--- src/rtl/issue_arbiter_pkg.sv ---
// Shared types and fixed writeback latencies for the issue stage.
// Thread index width is fixed here; NUM_THREADS must not exceed 2**THREAD_IDX_W.
package issue_arbiter_pkg;

    typedef enum logic [1:0] {
        PIPE_INT_ARITH   = 2'd0,
        PIPE_MEM         = 2'd1,
        PIPE_FLOAT_ARITH = 2'd2
    } pipeline_sel_t;

    localparam int THREAD_IDX_W = 2;
    typedef logic [THREAD_IDX_W-1:0] local_thread_idx_t;

    localparam int LAT_INT_ARITH   = 3;
    localparam int LAT_MEM         = 4;
    localparam int LAT_FLOAT_ARITH = 7;

    // Unused encodings fall back to the integer latency.
    function automatic int pipe_latency(input pipeline_sel_t pipe);
        case (pipe)
            PIPE_MEM:         return LAT_MEM;
            PIPE_FLOAT_ARITH: return LAT_FLOAT_ARITH;
            default:          return LAT_INT_ARITH;
        endcase
    endfunction

endpackage

--- src/rtl/issue_arbiter_rr_arbiter.sv ---
// Round-robin priority picker: one-hot grant, search starts one past the last grant.
// The pointer only moves when the caller signals that the grant was taken.
module rr_arbiter #(
    parameter int NUM_REQ = 4
) (
    input  logic               clk,
    input  logic               reset,
    input  logic [NUM_REQ-1:0] req,
    input  logic               update,
    output logic [NUM_REQ-1:0] grant
);

    localparam int IDX_W = (NUM_REQ > 1) ? $clog2(NUM_REQ) : 1;

    logic [IDX_W-1:0] last_grant;
    logic [IDX_W-1:0] grant_idx;

    always_comb begin
        logic             found;
        logic [IDX_W-1:0] cand;
        grant     = '0;
        grant_idx = last_grant;
        found     = 1'b0;
        cand      = '0;
        for (int i = 1; i <= NUM_REQ; i++) begin
            cand = IDX_W'((int'(last_grant) + i) % NUM_REQ);
            if (!found && req[cand]) begin
                grant[cand] = 1'b1;
                grant_idx   = cand;
                found       = 1'b1;
            end
        end
    end

    // Reset pointer to the last thread so thread 0 wins first.
    always_ff @(posedge clk or posedge reset) begin
        if (reset)
            last_grant <= IDX_W'(NUM_REQ - 1);
        else if (update)
            last_grant <= grant_idx;
    end

endmodule

--- src/rtl/issue_arbiter.sv ---
// Per-cycle issue selection across hardware threads with a single-port
// writeback reservation window to avoid writeback collisions.
module issue_arbiter
    import issue_arbiter_pkg::*;
#(
    parameter int NUM_THREADS = 4,
    parameter int WB_SLOTS    = 8
) (
    input  logic                            clk,
    input  logic                            reset,
    input  logic          [NUM_THREADS-1:0] thread_en,
    input  logic          [NUM_THREADS-1:0] ts_ready,
    input  pipeline_sel_t [NUM_THREADS-1:0] ts_pipeline,
    input  logic          [NUM_THREADS-1:0] ts_has_dest,
    output logic          [NUM_THREADS-1:0] will_issue,
    output logic                            issue_valid,
    output local_thread_idx_t               issue_thread_idx,
    output pipeline_sel_t                   issue_pipeline
);

    localparam int SLOT_W = $clog2(WB_SLOTS);

    logic [WB_SLOTS-1:0]    wb_reserved;
    logic [WB_SLOTS-1:0]    wb_reserved_next;
    logic [NUM_THREADS-1:0] candidate;
    logic [NUM_THREADS-1:0] grant;
    logic                   grant_has_dest;
    int                     grant_lat;

    // A thread with a destination may only issue if its writeback slot is free.
    always_comb begin
        for (int t = 0; t < NUM_THREADS; t++) begin
            candidate[t] = thread_en[t] & ts_ready[t] &
                           ~(ts_has_dest[t] & wb_reserved[SLOT_W'(pipe_latency(ts_pipeline[t]))]);
        end
    end

    rr_arbiter #(
        .NUM_REQ (NUM_THREADS)
    ) u_rr_arbiter (
        .clk    (clk),
        .reset  (reset),
        .req    (candidate),
        .update (issue_valid),
        .grant  (grant)
    );

    always_comb begin
        will_issue       = reset ? '0 : grant;
        issue_valid      = |will_issue;
        issue_thread_idx = '0;
        issue_pipeline   = PIPE_INT_ARITH;
        grant_has_dest   = 1'b0;
        for (int t = 0; t < NUM_THREADS; t++) begin
            if (will_issue[t]) begin
                issue_thread_idx = local_thread_idx_t'(t);
                issue_pipeline   = ts_pipeline[t];
                grant_has_dest   = ts_has_dest[t];
            end
        end
        grant_lat = pipe_latency(issue_pipeline);
    end

    // Window shifts toward "now"; a new claim lands at LAT-1 since one cycle elapses.
    always_comb begin
        wb_reserved_next = '0;
        for (int k = 0; k < WB_SLOTS - 1; k++) begin
            wb_reserved_next[k] = wb_reserved[k+1] |
                                  (issue_valid & grant_has_dest & (grant_lat == k + 1));
        end
    end

    always_ff @(posedge clk or posedge reset) begin
        if (reset)
            wb_reserved <= '0;
        else
            wb_reserved <= wb_reserved_next;
    end

endmodule

--- config.mk ---
export PLATFORM = ihp-sg13g2
export DESIGN_NAME = issue_arbiter
export DESIGN_NICKNAME = d
export VERILOG_FILES = /design/src/rtl/issue_arbiter_pkg.sv /design/src/rtl/issue_arbiter_rr_arbiter.sv /design/src/rtl/issue_arbiter.sv
export SDC_FILE = /design/constraint.sdc
export NUM_CORES = 1
export LEC_CHECK = 0
export BUFFER_PORTS_ARGS = -buffer_cell sg13g2_buf_2
export CAP_MARGIN = 10
export CORE_AREA = 25 25 88 91
export DETAILED_ROUTE_END_ITERATION = 6
export DIE_AREA = 0 0 113 116
export PLACE_DENSITY = 0.55
export REMOVE_ABC_BUFFERS = 1
export SETUP_SLACK_MARGIN = 0.3
export SLEW_MARGIN = 15
export SYNTH_ARGS = -nofsm -noshare
export SYNTH_HDL_FRONTEND = slang
export SYNTH_SLANG_ARGS = --single-unit
--- constraint.sdc ---
create_clock -name clk -period 3.5 [get_ports clk]
set_input_delay 1.05 -clock clk [delete_from_list [all_inputs] [get_ports clk]]
set_output_delay 1.05 -clock clk [all_outputs]
set_load 0.02 [all_outputs]
==> metrics.txt <==
Ant. Diodes=0; Stages on worst setup path=34; Detailed Place HPWL=around 3.2 mm; CTS Root Cell=buf_2; PD cells=~160 mW/mm²; fin crit period=3.50 ns; area of placed instances=around 0.0017 mm²; r2r worst-path depth=33; Detailed Route WL=between 5 and 6 mm; status=finished, final reports clean; FF-to-FF Start=wb_reserved[4]; Initial Utilization=between 30 and 40%; top-area cell type share of the netlist area=between 20% and 30%; multi-input logic area=around 990 µm²; Mean Syn Cell Area=around 12 µm²; max-fanout violation count=0; hold_buf cts=0; worst r2r dst=u_rr_arbiter.last_grant[1]; top cells by area, synth=dfrbpq_1 22%, and2_1 8.9%, a221oi_1 7.7%, a21o_1 6.7%, nand3_1 6.2%; max_slew headroom=around 88%; GP Congestion=about 0.52; VDD IR max=roughly 1.4 mV; Skew-Pair Late Insertion Delay=about 0.14 ns; dpl cells=150; Worst setup endpoint=u_rr_arbiter.last_grant[1]; synth unique cells=27; CORE AREA=approximately 0.0040 mm²; Nets=~240; Leak=116 nW; chip height=116 µm; vias in the first global route=1211; Startpoint Class=primary input; vias=1281; count of final hold-check violations=0; Slew @ Worst Pin=roughly 0.3 ns; maxcap violations=0; hold crit path type=flip-flop to flip-flop; initial detailed-routing violation count=just under 100; die area=around 0.013 mm²; Critical Path AT=3.52 ns; largest net degree at the start of global routing=9; clk sinks=6; Total Routing Usage GR=just over 5%; most used cell, CP=buf_1; clock skew=approximately 0.00019 ns; DR vias/cell=5.85; synth cell count leaders=13 x and2_1, 11 x nand2_1, 9 x nand3_1, 9 x nor2b_1; drt drc=0; global route overflow=0; critical path's largest stage delay=approximately 0.15 ns; Post-DRT Antenna Nets=0; register area=294 µm²; final instance area=between 0.002 and 0.003 mm²; Crit path max-delay family=buffers and inverters; Port Buf Inserts=30; predominant post-synthesis flop cell=dfrbpq_1; Post-Synthesis Cells=between 100 and 150; TritonCTS clock tree=done; Post-Synthesis Cell Area=between 0.001 and 0.0015 mm²; fin. max-slew vios=0; Synth area leader=dfrbpq_1; crit share post-route=100%; initial antenna violation count=0; WP data required=between 3 and 4 ns; Setup CP Type=primary input to flip-flop; wire per inst=approximately 24 µm; Warnings, synthesis=1; Final Non-Filler Cells=about 220; share of layout cells above drive strength 1=27.9%; crit-path max FO=5; Crit. Startpoint=ts_pipeline[3]; type of element capturing the critical path=flip-flop; count leader, synth=and2_1; I/O pins=31; first-pass GRT wire length=~7.6 mm; clk slew on worst S/H paths=around 0.040 ns; # setup viols final=0; flops & latches, synth=6; Well-Tap Cells=0; Die X=roughly 110 µm; slowest library cell on the worst path=a221oi_1; Buf+Inv Stages, Crit Path=27; total CTS buffers=3; Area growth syn-to-layout=88.8%; htree depth=1; maximum clock rate=0.286 GHz; Rows=17; sequential-to-total area share from yosys stat=22.2%; Pre-Repair DR Iteration Count=4; unrepaired setup endpoints after global routing=true; setup slack, reg-to-reg=0.72 ns; Clock Tree Buf Depth=2; Layout fillers=between 200 and 250
-- stage by stage --
| stage | util, % | total power, W | hold slack (ns) | TNS (ns) | setup slack (ns) |
|---|---|---|---|---|---|
| 3_3_place_gp | 41.8 | 0.000278 | 0.187 | 0 | 0.140 |
| 4_1_cts | 56.5 | 0.000362 | 0.199 | 0 | 0.207 |
| 6_report | 62.4 | 0.000401 | 0.197 | 0 | 0.00103 |
| 3_5_place_dp | 41.8 | 0.000279 | 0.186 | 0 | 0.114 |
| 2_1_floorplan | - | 0.000218 | 0.184 | 0 | 0.0583 |
| 5_1_grt | 62.4 | 0.000428 | 0.208 | -0.235 | -0.143 |
-- routing by layer --
metal / wire, µm / vias to the layer above / track usage, %
Metal1: - / 620 / -
Metal5: 0 / - / 0
Metal3: 2050 / 80 / 7.33
Metal2: 2770 / 581 / 13.9
Metal4: 458 / 0 / 0.211
-- layout make-up --
| class | instances | share of cell area [%] |
|---|---|---|
| flip-flops and latches | 6 | 11.8 |
| repair buffers | 114 | 47.1 |
| clock buffers | 3 | 1.09 |
| inverters | 3 | 0.653 |
| multi-input cells | 93 | 39.4 |
-- how the worst min path moves through the flow --
| stage | start | to | slack (ns) | cells after the start |
|---|---|---|---|---|
| global placement | wb_reserved[6] | wb_reserved[5] | 0.19 | 0 |
| global route | wb_reserved[6] | wb_reserved[5] | 0.21 | 0 |
| detailed placement | wb_reserved[5] | wb_reserved[4] | 0.19 | 0 |
| finish | wb_reserved[6] | wb_reserved[5] | 0.20 | 0 |
| CTS | wb_reserved[6] | wb_reserved[5] | 0.20 | 0 |
| floorplan | wb_reserved[5] | wb_reserved[4] | 0.18 | 0 |
-- flip-flops by register name (all words and copies together), names as in the netlist --
| signal | cells |
|---|---|
| wb_reserved | 4 |
| u_rr_arbiter.last_grant | 2 |
-- power breakdown --
part | switching [W] | internal, W | total (W)
Combinational | 0.000113 | 0.000130 | 0.000243
Clock | 0.0000142 | 0.0000168 | 0.0000310
Sequential | 0.0000132 | 0.000114 | 0.000127
Total | 0.000140 | 0.000261 | 0.000401
-- cells by family (layout without fill, tap and decap cells) --
family / Yosys count / count (layout) / synth area share [%]
xor+xnor: 2 / 2 / 2.19
mux: 1 / 1 / 1.37
flops: 6 / 6 / 22.2
compound gates: 32 / 32 / 28.5
buf+inv: 8 / 120 / 5.75
simple gates: 58 / 58 / 40.0
-- cell usage in the layout (no fill, tap or decap), types with 2 or more instances in the layout --
cell type	netlist	layout
nor2b_2	1	2
xnor2_1	2	2
nand4_1	2	2
or3_1	2	2
buf_2	1	34
dfrbpq_1	6	6
and2_1	13	12
nand2_1	11	9
nor2b_1	9	8
a21o_2	2	3
a221oi_1	7	7
buf_16	0	3
a21o_1	7	6
a22oi_1	7	7
nand2_2	0	2
buf_1	1	69
nand3_1	9	9
a21oi_2	0	3
inv_1	3	3
nor2_1	5	5
o21ai_1	5	5
buf_8	0	11
-- repair_timing --
action | in CTS | in global routing
setup buffers | 53 | 13
pin swaps | 11 | 15
gates resized for setup | 17 | 21
hold endpoints to repair | 0 | 0
endpoints found under the setup margin | 8 | 11
Note: power is estimated with default switching activity, not from simulation.
